### src/rtl/fifo_uart_pkg.sv
// -----------------------------------------------------------------------------
// fifo_uart_pkg
//   Shared definitions for the FIFO-fed UART transmitter:
//     - tx_state_t : transmitter state encoding
//     - LINE_IDLE / START_LEVEL / STOP_LEVEL : serial line levels
//   The PARITY encoding is always present; the transmitter only enters it when
//   built with UART_TX_PARITY_EN defined.
// -----------------------------------------------------------------------------
package fifo_uart_pkg;

  typedef enum logic [2:0] {
    IDLE   = 3'd0,
    FETCH  = 3'd1,
    LOAD   = 3'd2,
    START  = 3'd3,
    DATA   = 3'd4,
    PARITY = 3'd5,
    STOP   = 3'd6
  } tx_state_t;

  localparam logic LINE_IDLE   = 1'b1;
  localparam logic START_LEVEL = 1'b0;
  localparam logic STOP_LEVEL  = 1'b1;

endpackage

### src/rtl/uart_baud_tick.sv
// -----------------------------------------------------------------------------
// uart_baud_tick
//   Bit-period counter for the UART transmitter. Counts 0..CLKS_PER_BIT-1 and
//   wraps by itself; bit_tick marks the last cycle of each bit period.
//
// Ports:
//   clock    in  : system clock, rising edge
//   reset_n  in  : asynchronous active-low reset
//   clear    in  : forces the count back to 0 on the next edge
//   bit_tick out : high while the count sits at its terminal value
// -----------------------------------------------------------------------------
module uart_baud_tick #(
  parameter int CLKS_PER_BIT = 16
) (
  input  logic clock,
  input  logic reset_n,
  input  logic clear,
  output logic bit_tick
);

  localparam int CNT_W = (CLKS_PER_BIT > 1) ? $clog2(CLKS_PER_BIT) : 1;
  localparam logic [CNT_W-1:0] TERM = CNT_W'(CLKS_PER_BIT - 1);

  logic [CNT_W-1:0] count;

  assign bit_tick = (count == TERM);

  always_ff @(posedge clock or negedge reset_n) begin
    if (!reset_n) begin
      count <= '0;
    end else if (clear || bit_tick) begin
      count <= '0;
    end else begin
      count <= count + CNT_W'(1);
    end
  end

endmodule

### src/rtl/fifo_uart_tx.sv
// -----------------------------------------------------------------------------
// fifo_uart_tx
//   Drains a byte FIFO and serializes each word onto a UART line:
//   start bit, DATA_SIZE data bits LSB first, optional even parity, and
//   STOP_BITS stop bits. Frames run back-to-back while the FIFO holds data and
//   tx_enable is high.
//
//   Build option: define UART_TX_PARITY_EN to add one even-parity bit after
//   the data MSB. Without it DATA goes straight to STOP.
//
// Ports:
//   clock       in  : system clock, rising edge
//   reset_n     in  : asynchronous active-low reset
//   fifo_empty  in  : FIFO empty flag
//   fifo_rdata  in  : FIFO data_out, valid the cycle after fifo_rden
//   fifo_rden   out : one-cycle read strobe (FETCH state only)
//   tx_enable   in  : permits new frames to start
//   tx_serial   out : registered UART line, idles high
//   tx_busy     out : high in every state except IDLE
//   tx_done     out : pulse on the last cycle of the stop period
// -----------------------------------------------------------------------------
module fifo_uart_tx
  import fifo_uart_pkg::*;
#(
  parameter int DATA_SIZE    = 8,
  parameter int CLKS_PER_BIT = 16,
  parameter int STOP_BITS    = 1
) (
  input  logic                 clock,
  input  logic                 reset_n,
  input  logic                 fifo_empty,
  input  logic [DATA_SIZE-1:0] fifo_rdata,
  output logic                 fifo_rden,
  input  logic                 tx_enable,
  output logic                 tx_serial,
  output logic                 tx_busy,
  output logic                 tx_done
);

  // The bit index doubles as the stop-bit counter, so it must hold both ranges.
  localparam int IDX_MAX = (DATA_SIZE > STOP_BITS) ? DATA_SIZE : STOP_BITS;
  localparam int IDX_W   = (IDX_MAX > 1) ? $clog2(IDX_MAX) : 1;
  localparam logic [IDX_W-1:0] LAST_DATA = IDX_W'(DATA_SIZE - 1);
  localparam logic [IDX_W-1:0] LAST_STOP = IDX_W'(STOP_BITS - 1);

  tx_state_t            state;
  tx_state_t            state_n;
  logic [IDX_W-1:0]     bit_idx;
  logic [IDX_W-1:0]     bit_idx_n;
  logic [DATA_SIZE-1:0] shreg;
  logic                 load;
  logic                 line_n;
  logic                 bit_tick;
  logic                 baud_clear;
`ifdef UART_TX_PARITY_EN
  logic                 parity_bit;
`endif

  uart_baud_tick #(
    .CLKS_PER_BIT(CLKS_PER_BIT)
  ) u_baud (
    .clock   (clock),
    .reset_n (reset_n),
    .clear   (baud_clear),
    .bit_tick(bit_tick)
  );

  // The counter only runs in the timed states and restarts on every state
  // change, so each state begins with a full bit period.
  assign baud_clear = (state_n != state) ||
                      (state == IDLE) || (state == FETCH) || (state == LOAD);

  assign fifo_rden = (state == FETCH);
  assign tx_busy   = (state != IDLE);

  // Next-state and strobes
  always_comb begin
    state_n   = state;
    bit_idx_n = bit_idx;
    load      = 1'b0;
    tx_done   = 1'b0;
    case (state)
      IDLE: begin
        if (tx_enable && !fifo_empty) begin
          state_n = FETCH;
        end
      end
      FETCH: begin
        state_n = LOAD;
      end
      LOAD: begin
        load      = 1'b1;
        bit_idx_n = '0;
        state_n   = START;
      end
      START: begin
        if (bit_tick) begin
          bit_idx_n = '0;
          state_n   = DATA;
        end
      end
      DATA: begin
        if (bit_tick) begin
          if (bit_idx == LAST_DATA) begin
            bit_idx_n = '0;
`ifdef UART_TX_PARITY_EN
            state_n   = PARITY;
`else
            state_n   = STOP;
`endif
          end else begin
            bit_idx_n = bit_idx + IDX_W'(1);
          end
        end
      end
`ifdef UART_TX_PARITY_EN
      PARITY: begin
        if (bit_tick) begin
          bit_idx_n = '0;
          state_n   = STOP;
        end
      end
`endif
      STOP: begin
        if (bit_tick) begin
          if (bit_idx == LAST_STOP) begin
            tx_done   = 1'b1;
            bit_idx_n = '0;
            state_n   = (tx_enable && !fifo_empty) ? FETCH : IDLE;
          end else begin
            bit_idx_n = bit_idx + IDX_W'(1);
          end
        end
      end
      default: begin
        state_n = IDLE;
      end
    endcase
  end

  // Line level for the upcoming cycle. Registering it against state_n keeps
  // tx_serial aligned with the state it belongs to while staying glitch-free.
  always_comb begin
    line_n = LINE_IDLE;
    case (state_n)
      START:   line_n = START_LEVEL;
      DATA:    line_n = shreg[bit_idx_n];
`ifdef UART_TX_PARITY_EN
      PARITY:  line_n = parity_bit;
`endif
      STOP:    line_n = STOP_LEVEL;
      default: line_n = LINE_IDLE;
    endcase
  end

  // Control registers
  always_ff @(posedge clock or negedge reset_n) begin
    if (!reset_n) begin
      state     <= IDLE;
      bit_idx   <= '0;
      tx_serial <= LINE_IDLE;
    end else begin
      state     <= state_n;
      bit_idx   <= bit_idx_n;
      tx_serial <= line_n;
    end
  end

  // Data capture: fifo_rdata is valid during LOAD, one cycle after the strobe
  always_ff @(posedge clock) begin
    if (load) begin
      shreg <= fifo_rdata;
    end
  end

`ifdef UART_TX_PARITY_EN
  always_ff @(posedge clock) begin
    if (load) begin
      parity_bit <= ^fifo_rdata;
    end
  end
`endif

endmodule

### config.mk
export PLATFORM = ihp-sg13g2
export DESIGN_NAME = fifo_uart_tx
export DESIGN_NICKNAME = d
export VERILOG_FILES = /design/src/rtl/fifo_uart_pkg.sv /design/src/rtl/uart_baud_tick.sv /design/src/rtl/fifo_uart_tx.sv
export SDC_FILE = /design/constraint.sdc
export NUM_CORES = 1
export LEC_CHECK = 0
export BUFFER_PORTS_ARGS = -buffer_cell sg13g2_buf_2
export CAP_MARGIN = 20
export CORE_UTILIZATION = 34
export DETAILED_ROUTE_END_ITERATION = 16
export MAX_ROUTING_LAYER = Metal4
export PLACE_DENSITY = 0.64
export RECOVER_POWER = 25
export SYNTH_ARGS = -nofsm -noshare
export SYNTH_HDL_FRONTEND = slang
export SYNTH_SLANG_ARGS = --single-unit
### constraint.sdc
create_clock -name clock -period 4.1 [get_ports clock]
set_input_delay 0.205 -clock clock [delete_from_list [all_inputs] [get_ports clock]]
set_output_delay 0.205 -clock clock [all_outputs]
set_load 0.02 [all_outputs]
==> results of run 1 <==
cells in the mapped netlist, drive strengths merged:
library cell and instances:
mux2 5, a22oi 3, and4 2, buf 5
nand2b 5, nand3 3, a221oi 3, nand2 13
and2 2, o21ai 10, nor2 10, and3 3
dfrbpq 19, nor2b 2, tiehi 1, nand4 1
or3 1, nor3 3, or4 1, nor4 5
xor2 2, xnor2 2, or2 2, inv 13
nand3b 1, a21oi 6
registers in the layout (all words and copies together) (netlist names):
| signal | cells |
|---|---|
| u_baud.count | 4 |
| state | 3 |
| tx_serial | 1 |
| shreg | 8 |
| bit_idx | 3 |
worst paths after layout:
path / slack (ns) / startpoint / endpoint
setup reg to reg: 2.57 / u_baud.count[0]$_DFF_PN0_ / tx_serial$_DFF_PN1_
max in group asynchronous: 3.53 / reset_n / bit_idx[1]$_DFF_PN0_
hold / removal: 0.18 / fifo_rdata[6] / shreg[6]$_DFFE_PP_
min in group asynchronous: 0.26 / reset_n / bit_idx[0]$_DFF_PN0_
setup / recovery: 2.57 / u_baud.count[0]$_DFF_PN0_ / tx_serial$_DFF_PN1_
hold reg to reg: 0.31 / shreg[4]$_DFFE_PP_ / shreg[4]$_DFFE_PP_
layer usage:
metal	vias up	GRT usage (%)	routed length, um
Metal5	-	-	0
Metal4	0	0	21
Metal3	8	6.51	1500
Metal2	385	11.0	1880
Metal1	488	-	-
final cells by class:
type,count,area [um^2],share of cell area [%]
multi-input cells,85,875,39.8
tie cells,8,58.1,2.64
flip-flops and latches,19,931,42.3
clock inverters,1,5.44,0.248
inverters,13,72.6,3.30
clock buffers,5,72.6,3.30
repair buffers,22,185,8.42
power breakdown:
part           internal [mW]  switching [mW]  total, mW
Clock                 0.0455          0.0403     0.0859
Combinational         0.0741          0.0911      0.165
Sequential             0.350          0.0304      0.380
critical path, stage by stage (launching register included):
cell and delay (ns):
dfrbpq_1 0.24, and4_1 0.26, a22oi_1 0.14, a221oi_1 0.36
mux2_1 0.24, a22oi_1 0.10, o21ai_1 0.08
kinds of logic after synthesis:
logic type / after synthesis / share of synthesized area (%)
AOI/OAI and AO/OA: 22 / 11.4
xor gates and xnor gates: 4 / 2.99
buffers and inverters: 18 / 6.55
DFF: 19 / 48.0
muxes: 5 / 4.68
other: 1 / 0.374
and+or+nand+nor: 54 / 26.0
through the flow:
| stage | utilization (%) | hold slack [ns] | instances |
|---|---|---|---|
| 2_1_floorplan | - | 0.278 | 130 |
| 3_3_place_gp | 39.5 | 0.299 | 147 |
| 3_5_place_dp | 39.5 | 0.296 | 147 |
| 4_1_cts | 40.9 | 0.173 | 153 |
| 5_1_grt | 40.9 | 0.171 | 153 |
| 6_report | 40.9 | 0.179 | 153 |
==> impl_metrics.py, run 1 <==
metrics = {
    "placed_design": {
        "place.detailed.hpwl_um": 2680,
        "gp_congestion": 0.582,
        "dpl_worst_slack_ns": 2.58,
        "io_buffers": 15,
        "place_area_um2": 2120,
    },
    "routing": {
        "vias": 881,
        "detail-route-antenna-nets": 0,
        "post_drt_wl_per_cell_um": 22.2,
        "wirelength_um": 3400,
        "drc": 0,
        "drtIter0Drc": 95,
        "dr.pass1.iters": 4,
        "vias_per_cell": 5.76,
    },
    "die": {
        "initial_core_util_pct": 36.1,
        "taps": 0,
        "dieHeight_um": 111,
        "die_area_um2": 12200,
        "die_x_um": 111,
        "num_rows": 19,
        "ios": 16,
        "coreArea_um2": 5380,
    },
    "clocking": {
        "cts_max_level": 2,
        "ctsRootBufferMaster": "buf_4",
        "clk_path_buf_depth": 2,
        "cts_tree": "built",
        "post_cts_resized": 0,
        "clk_pin_slew_ns": 0.04,
        "cts_setup_buffers": 0,
        "cts_hold_buf": 0,
        "clk_latency_ns": 0.19,
        "cts_num_sinks": 19,
        "cts_buffers": 5,
    },
    "synth": {
        "synth.distinct_cells": 31,
        "synth_top_cell_by_area": "dfrbpq_1",
        "syn-instance-count": 123,
        "synth-seq-area-share_pct": 48.0,
        "ys_top_cells_by_area": "dfrbpq_1 48%, nand2_1 4.9%, mux2_1 4.7%, o21ai_1 4.7%, nor2_1 3.7%",
        "yosys_warnings": 1,
        "ys_ff_latch": 19,
        "yosysTopAreaCellShare_pct": 48.0,
        "synth.avg_cell_area_um2": 15.8,
        "synth_area_um2": 1940,
    },
    "finish": {
        "finalNetCount": 166,
        "num-fill-cells": 354,
        "final_common_cell": "dfrbpq_1",
        "drive_above_1_share_pct": 14.4,
        "antennaDiodeCount": 0,
        "final_cell_mix": "19 x dfrbpq_1, 14 x buf_2, 13 x inv_1, 13 x nand2_1",
        "stdcell_area_um2": 2200,
        "syn_to_final_growth_pct": 13.4,
    },
    "worst_setup_path": {
        "criticalPathCategory": "register to register",
        "cp-end-kind": "register",
        "startpoint_type": "register",
        "ff2ff_path_depth": 6,
        "crit_required_ns": 4.17,
        "cp.arrival_ns": 1.60,
        "path_max_fanout": 6,
    },
    "global_routing": {
        "grt_max_degree": 9,
        "grtUsageTotal_pct": 5.90,
        "grt-ovfl-total": 0,
        "grt_pass1_vias": 924,
        "antenna_found_initial": 0,
        "grt_pass1_wl_um": 5670,
    },
    "power": {
        "power_mw": 0.632,
        "peakVddDrop_mv": 1.43,
        "powerDensity_nw_per_um2": 287,
        "leakage_nw": 204,
    },
    "timing": {
        "max_clock_freq_mhz": 655,
        "fanout_violations": 0,
        "setup_viol": 0,
        "tightest_slew_ns": 0.352,
        "setup_ws_ns": 2.57,
        "hold_viol": 0,
        "layout_min_cycle_time_ns": 1.53,
        "period_share_pct": 37.2,
        "rsz0062_at_grt": "no",
        "finalClockSkew_ns": 0.00235,
        "relSlewSlack_pct": 86.0,
        "finalSetupTns_ns": 0,
        "slew_violations": 0,
    },
    "flow_run": {
        "cap_violations": 0,
    },
    "outcome": {
        "outcome": "finished, final reports clean",
    },
    "min_path": {
        "min_path_cells": 3,
        "worstHoldPathType": "input pin to register",
    },
}
No activity file was read; power rests on OpenSTA's default activity.
==> run 2, diff against run 1 <==
- ABC_AREA: unset -> 1
- PLACE_DENSITY: 0.64 -> 0.66
- clock period: 4.1 -> 1.4 ns (I/O delays scaled with it)
==> impl_metrics.py, run 2 <==
metrics = {
    "worst_setup_path": {
        "r2r_setup_slack_ns": 0.14,
        "crit_end": "tx_serial$_DFF_PN1_",
        "r2r-start": "u_baud.count[0]$_DFF_PN0_",
        "ff2ff_path_depth": 10,
        "crit_required_ns": 1.47,
        "rr_endpoint": "tx_serial$_DFF_PN1_",
        "cp.arrival_ns": 1.33,
        "startpoint_type": "register",
        "criticalPathCategory": "register to register",
        "cp-end-kind": "register",
        "path_max_fanout": 7,
        "cp-startpoint": "u_baud.count[0]$_DFF_PN0_",
    },
    "power": {
        "power_mw": 1.00,
        "peakVddDrop_mv": 2.34,
        "leakage_nw": 205,
        "powerDensity_nw_per_um2": 453,
    },
    "timing": {
        "tightest_slew_ns": 0.227,
        "setup_ws_ns": 0.138,
        "setup_viol": 0,
        "max_clock_freq_mhz": 792,
        "finalClockSkew_ns": 0.00199,
        "relSlewSlack_pct": 91.0,
        "slew_violations": 0,
        "hold_viol": 0,
        "layout_min_cycle_time_ns": 1.26,
        "period_share_pct": 90.2,
        "fanout_violations": 0,
    },
    "clocking": {
        "post_cts_resized": 0,
        "cts_hold_buf": 0,
        "clk_path_buf_depth": 2,
        "clk_pin_slew_ns": 0.04,
        "cts_buffers": 5,
        "cts_max_level": 2,
        "ctsRootBufferMaster": "buf_4",
        "clk_latency_ns": 0.19,
        "cts_num_sinks": 19,
        "cts_tree": "built",
    },
    "die": {
        "ios": 16,
        "taps": 0,
        "initial_core_util_pct": 35.9,
        "die_x_um": 110,
        "coreArea_um2": 5340,
        "die_area_um2": 12100,
        "num_rows": 19,
        "dieHeight_um": 110,
    },
    "routing": {
        "wl_metal2_um": 1730,
        "detail-route-antenna-nets": 0,
        "route.metal4.wl_um": 133,
        "vias_per_cell": 5.76,
        "wirelength_um": 3350,
        "drtIter0Drc": 93,
        "wl_metal3_um": 1490,
        "drc": 0,
        "vias": 881,
        "dr.pass1.iters": 4,
        "post_drt_wl_per_cell_um": 21.9,
    },
    "global_routing": {
        "grtUsageTotal_pct": 5.69,
        "grt_pass1_vias": 894,
        "antenna_found_initial": 0,
        "grt_max_degree": 9,
        "grt-ovfl-total": 0,
        "grt_pass1_wl_um": 5460,
    },
    "finish": {
        "largest_reg_flops": 8,
        "seqCellArea_um2": 931,
        "layout_top_registers": "shreg (8), u_baud.count (4)",
        "finalNetCount": 166,
        "final_util_pct": 41.5,
        "final_cell_mix": "19 x dfrbpq_1, 16 x nand2_1, 15 x nand3_1",
        "drive_above_1_share_pct": 30.7,
        "multiInputGateArea_um2": 891,
        "num-fill-cells": 342,
        "final_common_cell": "dfrbpq_1",
        "largest_register": "shreg",
        "antennaDiodeCount": 0,
        "stdcell_area_um2": 2220,
        "syn_to_final_growth_pct": 15.6,
        "stdcell_count": 153,
    },
    "synth": {
        "synth_xor_area_share_pct": 0,
        "synthTopCellsByCount": "19 x dfrbpq_1, 16 x nand2_1, 15 x nand3_1, 12 x nand2_2, 9 x inv_1",
        "synth_ff_type": "dfrbpq_1",
        "synthSimpleGateAreaFrac_pct": 33.8,
        "yosysMostFrequentCell": "dfrbpq_1",
        "syn-instance-count": 120,
        "synth.area.mux_share_pct": 7.57,
        "synth.distinct_cells": 23,
        "ys_top_cells_by_area": "dfrbpq_1 49%, mux2_1 7.6%, nand3_1 7.1%, nand2_2 6.8%, nand2_1 6.1%",
        "synth.avg_cell_area_um2": 16.0,
        "ys_ff_latch": 19,
        "yosys_warnings": 1,
        "synth-compound-area-share_pct": 5.11,
        "synth_comb_area_leader": "simple AND/OR/NAND/NOR gates",
        "yosysTopAreaCellShare_pct": 48.5,
        "synth_area_um2": 1920,
        "synth_top_cell_by_area": "dfrbpq_1",
        "synth-seq-area-share_pct": 48.5,
    },
    "placed_design": {
        "dp_cells": 144,
        "dpl_worst_slack_ns": 0.162,
        "io_buffers": 15,
        "place.detailed.hpwl_um": 2570,
        "place_area_um2": 2120,
        "gp_congestion": 0.591,
    },
    "flow_run": {
        "cap_violations": 0,
    },
    "min_path": {
        "worstHoldPathType": "input pin to register",
    },
    "outcome": {
        "outcome": "finished, final reports clean",
    },
}
==> run 2: per-layer routing <==
layer   GRT usage, %  vias to the layer above  share of wire [%]
Metal5             -                        -                  0
Metal3          6.36                       29                 44
Metal4             0                        0                4.0
Metal1             -                      469                  -
Metal2          10.5                      383                 52
==> run 2: repair_timing <==
action | in CTS | in global routing
endpoints found under the setup margin | 0 | 1
setup buffers | 0 | 3
endpoints found under the hold margin | 0 | 0
==> run 2: worst max-delay path, stage by stage (launching register included) <==
cell      delay (ns)
dfrbpq_1        0.21
nand2_2         0.09
nor3_2          0.22
nand3_1         0.16
nand2_2         0.07
nand2_1         0.06
nand2b_2        0.05
nand3_1         0.09
nand3_1         0.05
nand3_1         0.09
nand2_1         0.04
==> run 2: logic make-up (layout without fill, tap and decap cells) <==
family / after synthesis / count (layout)
flops: 19 / 19
mux: 8 / 8
buf+inv: 14 / 40
other cells: 1 / 8
compound gates: 9 / 9
simple gates: 69 / 69
==> run 2: layout make-up <==
class	instances	share of cell area, %
clock buffers	5	3.27
multi-input cells	86	40.2
clock inverters	1	0.245
tie cells	8	2.62
repair buffers	20	7.69
flip-flops and latches	19	42.0
inverters	14	4.01
==> run 2: worst min-delay path by stage <==
stage | end | depth (start not counted) | from | slack [ns]
after floorplan | bit_idx[0]$_DFF_PN0_ | 0 | reset_n | 0.17
after global placement | shreg[5]$_DFFE_PP_ | 2 | fifo_rdata[5] | 0.26
after detailed placement | shreg[1]$_DFFE_PP_ | 2 | fifo_rdata[1] | 0.26
after CTS | shreg[1]$_DFFE_PP_ | 2 | fifo_rdata[1] | 0.06
after global routing | shreg[5]$_DFFE_PP_ | 2 | fifo_rdata[5] | 0.07
final | shreg[0]$_DFFE_PP_ | 2 | fifo_rdata[0] | 0.07
==> run 2: power breakdown <==
group	switching (mW)	internal [mW]
sequential	0.00426	0.718
combinational	0.0134	0.0163
clock	0.119	0.133
==> run 2: stage by stage <==
step / hold slack, ns / setup TNS [ns]
3_3_place_gp: 0.260 / 0
6_report: 0.0712 / 0
5_1_grt: 0.0654 / -0.0109
2_1_floorplan: 0.167 / 0
3_5_place_dp: 0.259 / 0
4_1_cts: 0.0644 / 0
==> run 3, diff against run 2 <==
- PLACE_DENSITY: 0.66 -> 0.64
- clock period: 1.4 -> 1.5 ns (I/O delays scaled with it)
==> impl_metrics.py, run 3 (synthesis gave the netlist of run 2 again) <==
metrics = {
    "placed_design": {
        "dpl_worst_slack_ns": 0.270,
        "io_buffers": 15,
        "gp_congestion": 0.577,
        "place_area_um2": 2120,
        "place.detailed.hpwl_um": 2480,
    },
    "routing": {
        "wl_metal2_um": 1570,
        "vias_per_cell": 5.64,
        "route.metal4.wl_um": 78,
        "dr.pass1.iters": 2,
        "drtIter0Drc": 37,
        "post_drt_wl_per_cell_um": 20.5,
        "wirelength_um": 3080,
        "vias": 846,
        "drc": 0,
        "wl_metal3_um": 1430,
        "detail-route-antenna-nets": 0,
    },
    "worst_setup_path": {
        "ff2ff_path_depth": 10,
        "criticalPathCategory": "register to register",
        "r2r-start": "u_baud.count[0]$_DFF_PN0_",
        "cp.arrival_ns": 1.30,
        "path_max_fanout": 7,
        "crit_required_ns": 1.57,
        "startpoint_type": "register",
        "cp-end-kind": "register",
        "cp-startpoint": "u_baud.count[0]$_DFF_PN0_",
    },
    "timing": {
        "fanout_violations": 0,
        "finalSetupTns_ns": 0,
        "tightest_slew_ns": 0.221,
        "hold_viol": 0,
        "setup_viol": 0,
        "rsz0062_at_grt": "no",
        "setup_ws_ns": 0.270,
        "relSlewSlack_pct": 91.2,
        "period_share_pct": 82.0,
        "layout_min_cycle_time_ns": 1.23,
        "finalClockSkew_ns": 0.00164,
        "slew_violations": 0,
        "max_clock_freq_mhz": 813,
    },
    "power": {
        "peakVddDrop_mv": 6.08,
        "leakage_nw": 206,
        "powerDensity_nw_per_um2": 426,
    },
    "global_routing": {
        "antenna_found_initial": 0,
        "grt_pass1_vias": 857,
        "grt-ovfl-total": 0,
        "grt_max_degree": 9,
        "grt_pass1_wl_um": 5000,
        "grtUsageTotal_pct": 5.36,
    },
    "clocking": {
        "clk_latency_ns": 0.19,
        "cts_setup_buffers": 0,
        "cts_hold_buf": 0,
        "post_cts_resized": 0,
        "clk_pin_slew_ns": 0.04,
        "cts_num_sinks": 19,
        "cts_buffers": 5,
        "ctsRootBufferMaster": "buf_4",
        "clk_path_buf_depth": 2,
        "cts_tree": "built",
        "cts_max_level": 2,
    },
    "finish": {
        "final_common_cell": "dfrbpq_1",
        "syn_to_final_growth_pct": 14.5,
        "num-fill-cells": 345,
        "largest_register": "shreg",
        "antennaDiodeCount": 0,
        "final_cell_mix": "19 x dfrbpq_1, 16 x nand2_1, 15 x nand3_1",
        "stdcell_area_um2": 2200,
        "layout_top_registers": "shreg (8), u_baud.count (4)",
        "largest_reg_flops": 8,
        "drive_above_1_share_pct": 31.3,
        "finalNetCount": 163,
    },
    "flow_run": {
        "cap_violations": 0,
    },
    "die": {
        "ios": 16,
        "die_x_um": 110,
        "dieHeight_um": 110,
        "die_area_um2": 12100,
        "coreArea_um2": 5340,
        "taps": 0,
        "num_rows": 19,
        "initial_core_util_pct": 35.9,
    },
    "min_path": {
        "hp-start": "fifo_rdata[2]",
        "min_path_cells": 2,
        "worstHoldPathType": "input pin to register",
    },
    "outcome": {
        "outcome": "finished, final reports clean",
    },
}
[run 3: changes by cell type in the layout (fill, tap and decap cells not counted)]
cell	change
buf_1	-3
[run 3: critical path, cell delays in order, from the launching register on]
cell and delay, ns:
dfrbpq_1 0.21, nand2_2 0.09, nor3_2 0.20, nand3_1 0.18
nand2_2 0.07, nand2_1 0.06, nand2b_2 0.05, nand3_1 0.08
nand3_1 0.05, nand3_1 0.09, nand2_1 0.04
[run 3: layer usage]
metal	up-vias	GRT usage [%]	share of wire (%)
Metal5	-	-	0
Metal4	0	0.0397	2.5
Metal2	363	9.62	51
Metal1	464	-	-
Metal3	19	6.15	46
[run 3: report_power, final]
group,internal (mW),total [mW],switching [mW]
combinational,0.0153,0.0282,0.0130
sequential,0.670,0.674,0.00372
clock,0.124,0.233,0.109
[run 3: metrics by stage]
step           instances  utilization [%]  hold WS [ns]  total power, mW
2_1_floorplan        127                -         0.172            0.691
3_3_place_gp         144             39.7         0.265            0.708
3_5_place_dp         144             39.7         0.265            0.709
4_1_cts              150             41.1        0.0673            0.947
5_1_grt              150             41.1        0.0620            0.974
6_report             150             41.1        0.0747            0.936
[run 3: worst paths after layout]
| check | endpoint | slack [ns] |
|---|---|---|
| max reg2reg | tx_serial$_DFF_PN1_ | 0.27 |
| min reg2reg | u_baud.count[0]$_DFF_PN0_ | 0.29 |
| max | tx_serial$_DFF_PN1_ | 0.27 |
| min in group asynchronous | state[0]$_DFF_PN0_ | 0.19 |
| min | shreg[2]$_DFFE_PP_ | 0.07 |
| max in group asynchronous | bit_idx[0]$_DFF_PN0_ | 1.07 |
[run 3: final cells by class]
cell class                 count  area (um^2)  share of cell area [%]
multi-input combinational     86          891                    40.6
timing repair buffer          17          149                    6.78
inverter                      14         88.9                    4.05
clock buffer                   5         72.6                    3.31
tie                            8         58.1                    2.64
clock inverter                 1         5.44                   0.248
sequential                    19          931                    42.4
